--- src/rtl/mem_ctrl_pkg.sv ---
// Shared types and constants for the byte-serial memory controller.
package mem_ctrl_pkg;

  localparam int unsigned AW  = 32;
  localparam int unsigned DW  = 32;
  localparam int unsigned BW  = 8;
  localparam int unsigned OPW = 4;

  typedef enum logic [1:0] {
    ST_IDLE  = 2'd0,
    ST_READ  = 2'd1,
    ST_WRITE = 2'd2,
    ST_DONE  = 2'd3
  } state_t;

  localparam logic [1:0] SZ_BYTE = 2'd0;
  localparam logic [1:0] SZ_HALF = 2'd1;
  localparam logic [1:0] SZ_WORD = 2'd2;

  // addr[17:16] value that selects the UART/IO window
  localparam logic [1:0] IO_REGION = 2'b11;

  typedef struct packed {
    logic [AW-1:0] addr;
    logic [DW-1:0] data;
    logic [2:0]    op;
  } req_t;

  // Index of the final byte of a transfer (N-1); the unused size code behaves as a word
  function automatic logic [1:0] last_idx(input logic [1:0] size);
    case (size)
      SZ_BYTE: return 2'd0;
      SZ_HALF: return 2'd1;
      SZ_WORD: return 2'd3;
      default: return 2'd3;
    endcase
  endfunction

endpackage

--- src/rtl/mem_byte_unit.sv ---
// Combinational byte-lane helper: store byte select, load byte merge and load extension.
module mem_byte_unit
  import mem_ctrl_pkg::*;
(
  input  logic [DW-1:0] data,
  input  logic [1:0]    wr_idx,
  input  logic [DW-1:0] result,
  input  logic [BW-1:0] din,
  input  logic [1:0]    rd_idx,
  input  logic [2:0]    op,
  output logic [BW-1:0] store_byte,
  output logic [DW-1:0] merged,
  output logic [DW-1:0] load_val
);

  always_comb begin
    store_byte = data[{wr_idx, 3'b000} +: BW];
    merged     = result;
    merged[{rd_idx, 3'b000} +: BW] = din;
    // op[2] selects zero extension for sub-word loads
    unique case (op[1:0])
      SZ_BYTE: load_val = op[2] ? {24'd0, merged[7:0]}  : {{24{merged[7]}}, merged[7:0]};
      SZ_HALF: load_val = op[2] ? {16'd0, merged[15:0]} : {{16{merged[15]}}, merged[15:0]};
      default: load_val = merged;
    endcase
  end

endmodule

--- src/rtl/mem_ctrl.sv ---
// Byte-serial load/store engine between the LSB and an 8-bit synchronous RAM.
// Optional: define MEM_IO_STALL_EN to hold stores to the IO window while io_buffer_full is high.
module mem_ctrl
  import mem_ctrl_pkg::*;
(
  input  logic           clk_in,
  input  logic           rst_in,
  input  logic           rdy_in,
  input  logic           clear_flag,
  input  logic           lsb_valid,
  input  logic [AW-1:0]  lsb_addr,
  input  logic [DW-1:0]  lsb_data,
  input  logic           lsb_load_or_store,
  input  logic [OPW-1:0] lsb_op,
  output logic           mem_ready,
  output logic [DW-1:0]  mem_val,
  input  logic [BW-1:0]  mem_din,
  output logic [BW-1:0]  mem_dout,
  output logic [AW-1:0]  mem_a,
  output logic           mem_wr,
  input  logic           io_buffer_full
);

  state_t        state, state_n;
  logic [1:0]    cnt, cnt_n;
  req_t          req, req_n;
  logic          primed, primed_n;
  logic          flushed, flushed_n;
  logic [AW-1:0] a_r, a_n;
  logic [BW-1:0] dout_r, dout_n;
  logic          wr_r, wr_n;
  logic          ready_r, ready_n;
  logic [DW-1:0] val_r, val_n;
  logic [DW-1:0] res_r, res_n;
  logic [1:0]    last;
  logic          stall;
  logic [BW-1:0] store_byte;
  logic [DW-1:0] merged, load_val;
  logic          unused_op;

  assign last      = last_idx(req.op[1:0]);
  assign unused_op = lsb_op[3];

`ifdef MEM_IO_STALL_EN
  assign stall = (state == ST_WRITE) && (req.addr[17:16] == IO_REGION) && io_buffer_full;
`else
  logic unused_io;
  assign stall     = 1'b0;
  assign unused_io = io_buffer_full & (req.addr[17:16] == IO_REGION);
`endif

  mem_byte_unit u_byte (
    .data       (req.data),
    .wr_idx     (cnt + 2'd1),
    .result     (res_r),
    .din        (mem_din),
    .rd_idx     (cnt),
    .op         (req.op),
    .store_byte (store_byte),
    .merged     (merged),
    .load_val   (load_val)
  );

  // Register bank; rdy_in low freezes everything
  always_ff @(posedge clk_in or posedge rst_in) begin
    if (rst_in) begin
      state   <= ST_IDLE;
      cnt     <= '0;
      req     <= '0;
      primed  <= 1'b0;
      flushed <= 1'b0;
      a_r     <= '0;
      dout_r  <= '0;
      wr_r    <= 1'b0;
      ready_r <= 1'b0;
      val_r   <= '0;
      res_r   <= '0;
    end else if (rdy_in) begin
      state   <= state_n;
      cnt     <= cnt_n;
      req     <= req_n;
      primed  <= primed_n;
      flushed <= flushed_n;
      a_r     <= a_n;
      dout_r  <= dout_n;
      wr_r    <= wr_n;
      ready_r <= ready_n;
      val_r   <= val_n;
      res_r   <= res_n;
    end
  end

  // Next-state and next-output logic
  always_comb begin
    state_n   = state;
    cnt_n     = cnt;
    req_n     = req;
    primed_n  = primed;
    flushed_n = flushed;
    a_n       = a_r;
    dout_n    = dout_r;
    wr_n      = wr_r;
    ready_n   = 1'b0;
    val_n     = val_r;
    res_n     = res_r;
    unique case (state)
      ST_IDLE: begin
        if (lsb_valid && !clear_flag) begin
          req_n.addr = lsb_addr;
          req_n.data = lsb_data;
          req_n.op   = lsb_op[2:0];
          a_n        = lsb_addr;
          cnt_n      = 2'd0;
          primed_n   = 1'b0;
          flushed_n  = 1'b0;
          res_n      = '0;
          if (lsb_load_or_store) begin
            state_n = ST_WRITE;
            wr_n    = 1'b1;
            dout_n  = lsb_data[7:0];
          end else begin
            state_n = ST_READ;
          end
        end
      end
      // RAM returns a byte one cycle after its address, so capture trails issue by one
      ST_READ: begin
        if (clear_flag) begin
          state_n = ST_IDLE;
        end else if (!primed) begin
          primed_n = 1'b1;
          if (last != 2'd0) a_n = req.addr + AW'(1);
        end else begin
          res_n = merged;
          if (cnt == last) begin
            state_n = ST_DONE;
            ready_n = 1'b1;
            val_n   = load_val;
          end else begin
            cnt_n = cnt + 2'd1;
            if (({1'b0, cnt} + 3'd2) <= {1'b0, last}) a_n = req.addr + AW'(cnt) + AW'(2);
          end
        end
      end
      ST_WRITE: begin
        if (clear_flag) flushed_n = 1'b1;
        if (!stall) begin
          if (cnt == last) begin
            state_n = ST_DONE;
            wr_n    = 1'b0;
            ready_n = !(flushed || clear_flag);
            val_n   = '0;
          end else begin
            cnt_n  = cnt + 2'd1;
            a_n    = req.addr + AW'(cnt) + AW'(1);
            dout_n = store_byte;
            wr_n   = 1'b1;
          end
        end
      end
      ST_DONE: begin
        state_n = ST_IDLE;
      end
      default: state_n = ST_IDLE;
    endcase
  end

  // A flush arriving during the completion cycle still cancels the pulse
  assign mem_ready = ready_r & ~clear_flag;
  assign mem_wr    = wr_r & rdy_in & ~stall;
  assign mem_val   = val_r;
  assign mem_a     = a_r;
  assign mem_dout  = dout_r;

endmodule

--- config.mk ---
export PLATFORM = ihp-sg13g2
export DESIGN_NAME = mem_ctrl
export DESIGN_NICKNAME = d
export VERILOG_FILES = /design/src/rtl/mem_ctrl_pkg.sv /design/src/rtl/mem_byte_unit.sv /design/src/rtl/mem_ctrl.sv
export SDC_FILE = /design/constraint.sdc
export NUM_CORES = 1
export LEC_CHECK = 0
export ABC_AREA = 0
export CORE_ASPECT_RATIO = 1.75
export CORE_MARGIN = 25
export CORE_UTILIZATION = 40
export DETAILED_ROUTE_END_ITERATION = 10
export DONT_BUFFER_PORTS = 1
export HOLD_SLACK_MARGIN = 0.05
export PLACE_DENSITY = 0.61
export SLEW_MARGIN = 40
export SYNTH_ARGS = -nofsm -noshare
export SYNTH_HDL_FRONTEND = slang
export SYNTH_SLANG_ARGS = --single-unit
--- constraint.sdc ---
create_clock -name clk_in -period 4.9 [get_ports clk_in]
set_input_delay 0.245 -clock clk_in [delete_from_list [all_inputs] [get_ports clk_in]]
set_output_delay 0.245 -clock clk_in [all_outputs]
set_load 0.02 [all_outputs]
== Yosys cells after proc, flatten, opt, wreduce, memory -nomap -nowiden ==
Index checks and enable logic that the tools add are counted.

* Add/subtract/negate cells: 7
* $lt $le $gt $ge: 1
* Equality and inequality tests: 17
* Shift-type cells: 3
* Multiplexer cells: 51
* Bitwise logic cells: 3
* Reduce and logical (&&, ||, !) cells: 21

{| class="wikitable"
|+ Operators by type and width
! cell !! count
|-
| $mux 32 || 16
|-
| $pmux 32 s2 || 3
|-
| $pmux 32 s3 || 1
|-
| $add 32x1->32 const B || 2
|-
| $add 32x2->32 || 1
|-
| $add 32x2->32 const B || 1
|-
| $bwmux 32 || 1
|-
| $shift 8x7->32 const A || 1
|-
| $shiftx 32x6->8 || 1
|-
| $shiftx 8x7->32 || 1
|-
| $mux 8 || 3
|-
| $mux 2 || 9
|-
| $ne 2x2->1 const B || 8
|-
| $pmux 8 s2 || 1
|-
| $reduce_and 5->1 || 3
|-
| $ne 3x3->1 const B || 4
|-
| $reduce_and 4->1 || 3
|-
| $mux 1 || 10
|-
| $pmux 1 s2 || 4
|-
| $pmux 2 s4 || 1
|-
| $reduce_and 8->1 || 1
|-
| $reduce_bool 2->1 || 4
|-
| $neg 5->7 || 1
|-
| $pmux 2 s3 || 1
|-
| 16 further kinds || 22
|}

* Flip-flop bits (word level): 179
* Logic and storage cells: 116

== Logic depth before layout (Yosys ltp) ==
Gate-level depths: netlist of the first run.

* Depth after elaboration: 9
* Depth in mapped cells: 15
* Depth with buffers taken out: 10

== Hierarchy ==
From an unflattened synthesis of the first run, not the netlist that was laid out.

* Cells, all modules: 1296
* Area total of the unflattened synthesis: 20126.1 sq um

{| class="wikitable"
|+ By module, submodules not included
! module !! instances !! cells an instance !! area an instance (sq um)
|-
| mem_ctrl || 1 || 1179 || 18631.1
|-
| mem_byte_unit || 1 || 117 || 1495.1
|}

== Least setup slack after synthesis of the first run ==
No wires, ideal clock.

* Kind: register to register
* Start: reg cnt[1]
* End: reg a_r[24], in the netlist mem_a[24]
* Data arrival time: 1820 ps
* Required time: 4774 ps
* Setup slack: 2954 ps
* Stages on the path, launching flop included: 14
* Path buffers: 4
* Path through: dfrbpq_1 > buf_16 > o21ai_1 > buf_2 > or2_1 > buf_8 > or4_2 > a221oi_1 > nand4_1 > buf_4 > o21ai_1 > mux2_2 > a21oi_1 > a22oi_1

* Cells in the longest elaborated chain, start to end: 7

{| class="wikitable"
|+ Ends and longest elaborated chain
! element !! line !! source
|-
| start: declaration || mem_ctrl.sv:25 || <nowiki>logic [1:0] cnt, cnt_n;</nowiki>
|-
| start signal: assignment || mem_ctrl.sv:80 || <nowiki>cnt <= cnt_n;</nowiki>
|-
| $add 32x2->32 || mem_ctrl.sv:141, mem_ctrl.sv:155 ||
|-
| $add 32x2->32 || mem_ctrl.sv:141 || <nowiki>if (({1'b0, cnt} + 3'd2) <= {1'b0, last}) a_n = req.addr + AW'(cnt) + AW'(2);</nowiki>
|-
| $mux 32 || mem_ctrl.sv:141 ||
|-
| $mux 32 || mem_ctrl.sv:135 || <nowiki>if (cnt == last) begin</nowiki>
|-
| $mux 32 || mem_ctrl.sv:130 || <nowiki>end else if (!primed) begin</nowiki>
|-
| $mux 32 || mem_ctrl.sv:128 || <nowiki>if (clear_flag) begin</nowiki>
|-
| $pmux 32 s3 || mem_ctrl.sv:106 || <nowiki>unique case (state)</nowiki>
|-
| end signal: assignment || mem_ctrl.sv:84 || <nowiki>a_r <= a_n;</nowiki>
|-
| end: declaration || mem_ctrl.sv:29 || <nowiki>logic [AW-1:0] a_r, a_n;</nowiki>
|}

Parallel ways exist; a longest one is shown, timed or not. The select of a mux whose other input is x is not followed.
A chain may end at the register's enable or synchronous reset.

== Worst setup path in the final report of the first run ==
* Start: reg req[36] (netlist name)
* End: reg a_r[31], in the netlist mem_a[31]

* Cells in the longest elaborated chain, start to end: 7

{| class="wikitable"
|+ Ends and longest elaborated chain
! element !! line !! source
|-
| start: declaration || mem_ctrl.sv:26 || <nowiki>req_t req, req_n;</nowiki>
|-
| start signal: assignment || mem_ctrl.sv:81 || <nowiki>req <= req_n;</nowiki>
|-
| $add 32x2->32 || mem_ctrl.sv:141, mem_ctrl.sv:155 ||
|-
| $add 32x2->32 || mem_ctrl.sv:141 ||
|-
| $mux 32 || mem_ctrl.sv:141 ||
|-
| $mux 32 || mem_ctrl.sv:135 ||
|-
| $mux 32 || mem_ctrl.sv:130 ||
|-
| $mux 32 || mem_ctrl.sv:128 ||
|-
| $pmux 32 s3 (*) || mem_ctrl.sv:106 ||
|}

Mark *: on every way between the ends. The rest lies on a longest branch, timed or not. The select of a mux whose other input is x is not followed.

==> results of run 1 <==
[critical path, cell delays in order (launching register included)]
cell      delay [ps]
dfrbpq_1         190
buf_1            150
a22oi_1          260
or2_1            170
buf_1            200
o21ai_1          130
a221oi_1         430
nand3_1          410
o21ai_1          280
and3_1           190
xor2_1            70
a221oi_1         180
a21oi_1          100
[placed cells by master, fill, tap and decap left out, types with 7 or more instances in the layout]
cell type and instances:
o21ai_1 89, a22oi_1 63, mux2_1 88, xor2_1 27, nand2b_1 19, dlygate4sd3_1 74, nor2_1 53, nor3_1 54
a21oi_1 81, a21o_1 37, buf_1 129, buf_16 49, mux4_1 9, nor2b_1 25, dfrbpq_1 179, inv_1 77
and2_1 22, nand4_1 16, a221oi_1 23, xnor2_1 53, nand2_1 89, and3_1 7, nand3_1 36
[cells by family after synthesis]
kind of cell / after synthesis / synth area share (%)
muxes: 98 / 9.93
buffers and inverters: 189 / 8.60
and+or+nand+nor: 352 / 15.8
DFF: 179 / 44.4
AOI/OAI and AO/OA: 293 / 15.3
xor gates and xnor gates: 80 / 5.88
[final cells by class]
class                      count  area share (%)
sequential                   179            38.4
timing repair buffer         203            9.39
clock buffer                  49            9.73
multi-input combinational    823            40.6
clock inverter                13           0.310
inverter                      66            1.59
[final timing paths]
check | endpoint | depth (start not counted)
worst min register to register | res_r[5]$_DFFE_PP0P_ | 2
worst max register to register | mem_a[31]$_DFFE_PP0P_ | 12
worst max-delay path | mem_a[31]$_DFFE_PP0P_ | 12
max in group asynchronous | mem_dout[1]$_DFFE_PP0P_ | 6
min in group asynchronous | mem_val[3]$_DFFE_PP0P_ | 2
worst min-delay path | req[64]$_DFFE_PP0P_ | 1
[synth_stat cells, types with 5 or more instances]
cell	instances
dfrbpq_1	179
nand2_1	89
o21ai_1	89
mux2_1	88
buf_1	83
a21oi_1	81
inv_1	64
a22oi_1	63
nor3_1	54
nor2_1	53
xnor2_1	53
a21o_1	37
nand3_1	36
xor2_1	27
nor2b_1	25
a221oi_1	23
and2_1	22
nand2b_1	19
nand4_1	16
buf_2	13
buf_4	12
buf_8	11
mux4_1	9
and3_1	7
nor3_2	5
[power by group through the flow]
stage	sequential [mW]	combinational [mW]	clock [mW]
2_1_floorplan	3.16	1.66	0
3_3_place_gp	3.36	1.76	0
3_5_place_dp	3.37	1.79	0
4_1_cts	3.36	1.83	2.05
5_1_grt	3.42	2.04	2.11
6_report	3.34	1.85	2.03
[routing by layer]
layer / track usage [%] / up-vias
Metal1: - / 4569
Metal2: 22.2 / 4424
Metal3: 11.7 / 362
Metal4: 0.771 / 2
Metal5: 0 / -
[sequential cells by signal (all words and copies together), names as in the netlist, 2 cells and up]
register	cells
state	2
cnt	2
mem_a	32
mem_dout	8
res_r	32
req	67
mem_val	32
[through the flow]
stage          power, mW  hold WS, ps  worst slack (ps)  std cells  util (%)
2_1_floorplan       4.82          272              1410       1191         -
3_3_place_gp        5.12          288              2120       1197      39.8
3_5_place_dp        5.16          289              2100       1197      39.8
4_1_cts             7.24         50.2              2070       1319      46.5
5_1_grt             7.57         51.4              1710       1333      47.0
6_report            7.22         83.5              2010       1333      47.0
[repair_timing]
| item | in CTS | in global routing |
|---|---|---|
| hold buffers | 60 | 14 |
| hold endpoints to repair | 62 | 15 |
| endpoints found under the setup margin | 0 | 0 |
| gates resized for setup | 0 | 0 |
==> reports/results.tsv, run 1 <==
metric	value	unit
netlist.area_leader.share	44.4	%
cts_inserted_buffers	49	
antenna_found_initial	0	
final_area	0.0228	mm²
seqPwrFrac	46.3	%
worstSetupStartpoint	req[36]$_DFFE_PP0P_	
clock_sinks	179	
core	0.0486	mm²
grt_max_degree	17	
fillCellCount	2797	
first_global_vias	9217	
synthCells	1191	
status	complete, but fails checks	
die-area	0.0749	mm²
drt-metal2-wl	24900	µm
place_area	0.0193	mm²
cts-root-buf	buf_16	
syn_to_final_growth	15.7	%
clk_latency	300	ps
grt_setup_unrepaired	no	
multiInputGateArea	0.00927	mm²
drv_fanout	1	
routed_wl	47200	µm
p_sw_share	29.0	%
drtPass1Iterations	4	
period_needed	2890	ps
grt_pass1_wl	69200	µm
power.density	316	mW/mm²
ioPinCount	157	
power_switching	2.10	mW
required	5060	ps
syn_area	0.0197	mm²
hp-start	lsb_addr[29]	
setup_viol	0	
rows	77	
seq_area_frac_synth	44.4	%
ys_top_cells_by_area	dfrbpq_1, mux2_1, o21ai_1, xnor2_1, a21oi_1	
timing.final.crit_share	59.0	%
hold_viol	0	
route.metal4.wl	3500	µm
synth_cell_type_count	39	
start_util	40.6	%
register_area	0.00877	mm²
maxCapViolations	0	
cts_tree	done	
finalSetupTns	0	ps
clkTransAtPathRegs	20	ps
synthFlopType	dfrbpq_1	
nets	1405	
h-tree-depth	5	
worst_pin_slew	618	ps
p_comb_share	25.6	%
criticalPathCategory	flip-flop to flip-flop	
worst_ep_arrival_time	3050	ps
tap_cells	0	
intPower	5.12	mW
syn_area_per_cell	16.6	µm²
p_clk_share	28.1	%
synth_nets	1274	
violations	fanout limit	
wl_per_cell	35.4	µm
via_per_inst	7.02	
fmax	346	MHz
fin_skew	12.2	ps
drtIter0Drc	550	
relSlewSlack	75.4	%
ir_worst_vdd	0.00550	V
end_kind	flip-flop	
ant_nets	0	
io_buffers	0	
yosys_warnings	1	
leakage	1770	nW
r2r-start	req[36]$_DFFE_PP0P_	
synth_area_leader_cell	dfrbpq_1	
slew_violations	0	
cts_setup_buffers	0	
reg2reg_slack	2010	ps
wl_metal3	18900	µm
cts_buffer_depth	3	
track_usage	8.33	%
vias	9357	
hpwlAfterDp	35400	µm
dieWidth	218	µm
num_antenna_cells	0	
ys_seq_elements	179	
die_y	344	µm
hp-class	input pin to flip-flop	
top_layer	Metal5	
path_max_fanout	8	
drive_gt1_share	5.03	%
grt_overflow	0	
startpoint_type	flip-flop	
globalplace.congestion	0.508	
drcViolationCount	0	
Power figures use the tool's default switching activity.
==> inputs of run 2 (changes only) <==
Clock period 4.9 ns to 2.74 ns, I/O delays scaled along.
==> run 2 against run 1 <==
  * The run still ends with fanout limit unresolved
  * Sequential share of layout area shrank 0.69 points
  * Clock power grew 79%
  * Critical path type unchanged
  * Largest power group unchanged
  * Maximum frequency grew 18%
  * Die area unchanged
  * Global-route usage grew 0.27 points
==> reports/results.tsv, run 2 (synthesis gave the netlist of run 1 again) <==
metric	value	unit	change
status	complete, but fails checks		
violations	fanout limit		
setup_viol	0		unchanged
start_util	40.6	%	unchanged
ant_nets	0		unchanged
grt_max_degree	17		unchanged
worst_ep_arrival_time	2630	ps	-420 ps
grt_use_metal3	12.1	%	+0.45 points
cts_inserted_buffers	49		unchanged
tap_cells	0		unchanged
grtUsagemetal2	23.3	%	+1.1 points
maxCapViolations	0		unchanged
clk_latency	300	ps	about the same
hp-start	lsb_addr[24]		
leakage	1750	nW	-1.0%
vias	9493		+1.5%
final_common_cell	dfrbpq_1		
die_y	344	µm	unchanged
worst_r2r_endpoint	mem_a[27]$_DFFE_PP0P_		
dieWidth	218	µm	unchanged
fin_cells	1370		+2.8%
power.density	558	mW/mm²	+76%
startpoint_type	flip-flop		
crit_slowest_cell	nand4_1		
path_max_fanout	8		unchanged
rows	77		unchanged
ctsResizeCount	0		unchanged
clkTransAtPathRegs	20	ps	about the same
fmax	407	MHz	+18%
hold_viol	0		unchanged
placed_cells	1219		+1.8%
hold_depth	4		+3
drv_fanout	1		unchanged
drcViolationCount	0		unchanged
period_needed	2460	ps	-432 ps
p_comb_share	26.0	%	+0.4 points
cp_top_family	simple AND/OR/NAND/NOR gates		
cp_common_cell	a221oi_1		
final_area	0.0233	mm²	+1.8%
hp-class	input pin to flip-flop		
critPathMaxStageDelay	360	ps	-70 ps
io_buffers	0		unchanged
relSlewSlack	68.0	%	-7.4 points
drive_gt1_share	5.48	%	+0.46 points
p_clk_share	28.0	%	about the same
wl_per_cell	34.8	µm	-1.7%
timing.final.crit_share	89.7	%	+31 points
core	0.0486	mm²	unchanged
largest_reg_flops	67		unchanged
place_area	0.0195	mm²	+1.0%
cts_buffer_depth	3		unchanged
reg2reg_slack	280	ps	-1730 ps
fin_skew	7.96	ps	-4.25 ps
grt_overflow	0		unchanged
nets	1440		+2.5%
worst_slack	282	ps	-1730 ps
die-area	0.0749	mm²	unchanged
crit_path_cell_trace	and4_1 > nand3_1 > or4_2 > a221oi_1 > nand4_1 > o21ai_1 > nand2_2 > xnor2_1 > a221oi_1 > a21oi_1		
cts_setup_buffers	0		unchanged
slew_violations	0		unchanged
clock_sinks	179		unchanged
cts-root-buf	buf_16		
drtIter0Drc	778		+41%
globalplace.congestion	0.512		+0.93%
power_switching	3.76	mW	+79%
cts_hold_buf	83		+38%
drtPass1Iterations	7		+3
seqPwrFrac	46.1	%	-0.2 points
grt_setup_unrepaired	no		
antenna_found_initial	0		unchanged
crit_buf_inv	0		-2
p_sw_share	29.0	%	-0.035 points
ir_worst_vdd	0.00796	V	+45%
hold_end	mem_a[24]$_DFFE_PP0P_		
max_flop_register	req		
place_ws	341	ps	-1750 ps
via_per_inst	6.93		-1.3%
end_kind	flip-flop		
routed_wl	47700	µm	+1.0%
first_global_vias	9461		+2.6%
ioPinCount	157		unchanged
use_metal4	0.329	%	-0.44 points
worst_pin_slew	803	ps	+185 ps
required	2910	ps	-2150 ps
grt_pass1_wl	71800	µm	+3.8%
syn_to_final_growth	17.8	%	
mostFrequentLayoutCells	dfrbpq_1, buf_1, nand2_1, o21ai_1, mux2_1		
cts_tree	done		
finalSetupTns	0	ps	unchanged
grt.busiest_layer	Metal2		
hpwlAfterDp	36600	µm	+3.3%
r2r-start	req[41]$_DFFE_PP0P_		
criticalPathCategory	flip-flop to flip-flop		
intPower	9.21	mW	+80%
h-tree-depth	5		unchanged
track_usage	8.60	%	+0.27 points
rr_worst_depth	10		-2
==> run 2: worst max-delay path by stage <==
stage | start | to | slack [ps] | cells past startpoint
floorplan | cnt[1]$_DFFE_PP0P_ | mem_a[24]$_DFFE_PP0P_ | 790 | 13
global placement | req[41]$_DFFE_PP0P_ | mem_a[27]$_DFFE_PP0P_ | 380 | 10
detailed placement | req[41]$_DFFE_PP0P_ | mem_a[27]$_DFFE_PP0P_ | 340 | 10
CTS | req[41]$_DFFE_PP0P_ | mem_a[27]$_DFFE_PP0P_ | 290 | 10
global route | req[41]$_DFFE_PP0P_ | mem_a[24]$_DFFE_PP0P_ | 80 | 9
finish | req[41]$_DFFE_PP0P_ | mem_a[27]$_DFFE_PP0P_ | 280 | 10
==> run 2: power by group through the flow <==
| stage | clock (mW) | combinational, mW | sequential, mW |
|---|---|---|---|
| after floorplan | 0 | 2.96 | 5.63 |
| after global placement | 0 | 3.20 | 6.01 |
| after detailed placement | 0 | 3.25 | 6.03 |
| after CTS | 3.66 | 3.35 | 6.01 |
| after global routing | 3.79 | 3.72 | 6.12 |
| final | 3.63 | 3.37 | 5.97 |
==> run 2: cell type report <==
| class | instances | area [µm²] |
|---|---|---|
| multi-input combinational | 823 | 9270 |
| timing repair buffer | 238 | 2550 |
| antenna | 2 | 10.9 |
| sequential | 179 | 8770 |
| inverter | 66 | 365 |
| clock inverter | 13 | 70.8 |
| clock buffer | 49 | 2220 |
| fill | 2774 | 25400 |
==> run 2: per-layer routing <==
metal / vias to the layer above / wire length (µm) / share of wire [%]
Metal1: 4642 / - / -
Metal2: 4534 / 25900 / 54
Metal3: 317 / 19200 / 40
Metal4: 0 / 2620 / 5.5
Metal5: - / 0 / 0
==> run 2: worst min-delay path: cells and delay by family <==
kind | cells | cell delay [ps]
compound gates | 4 | 180
==> run 2: per-stage QoR <==
| stage | hold WS [ps] | power (mW) | utilization [%] |
|---|---|---|---|
| after detailed placement | 241 | 9.28 | 40.2 |
| after global routing | 49.9 | 13.6 | 47.8 |
| final | 84.3 | 13.0 | 47.8 |
| after CTS | 52.6 | 13.0 | 47.7 |
| after global placement | 236 | 9.21 | 40.2 |
| after floorplan | 233 | 8.59 | - |
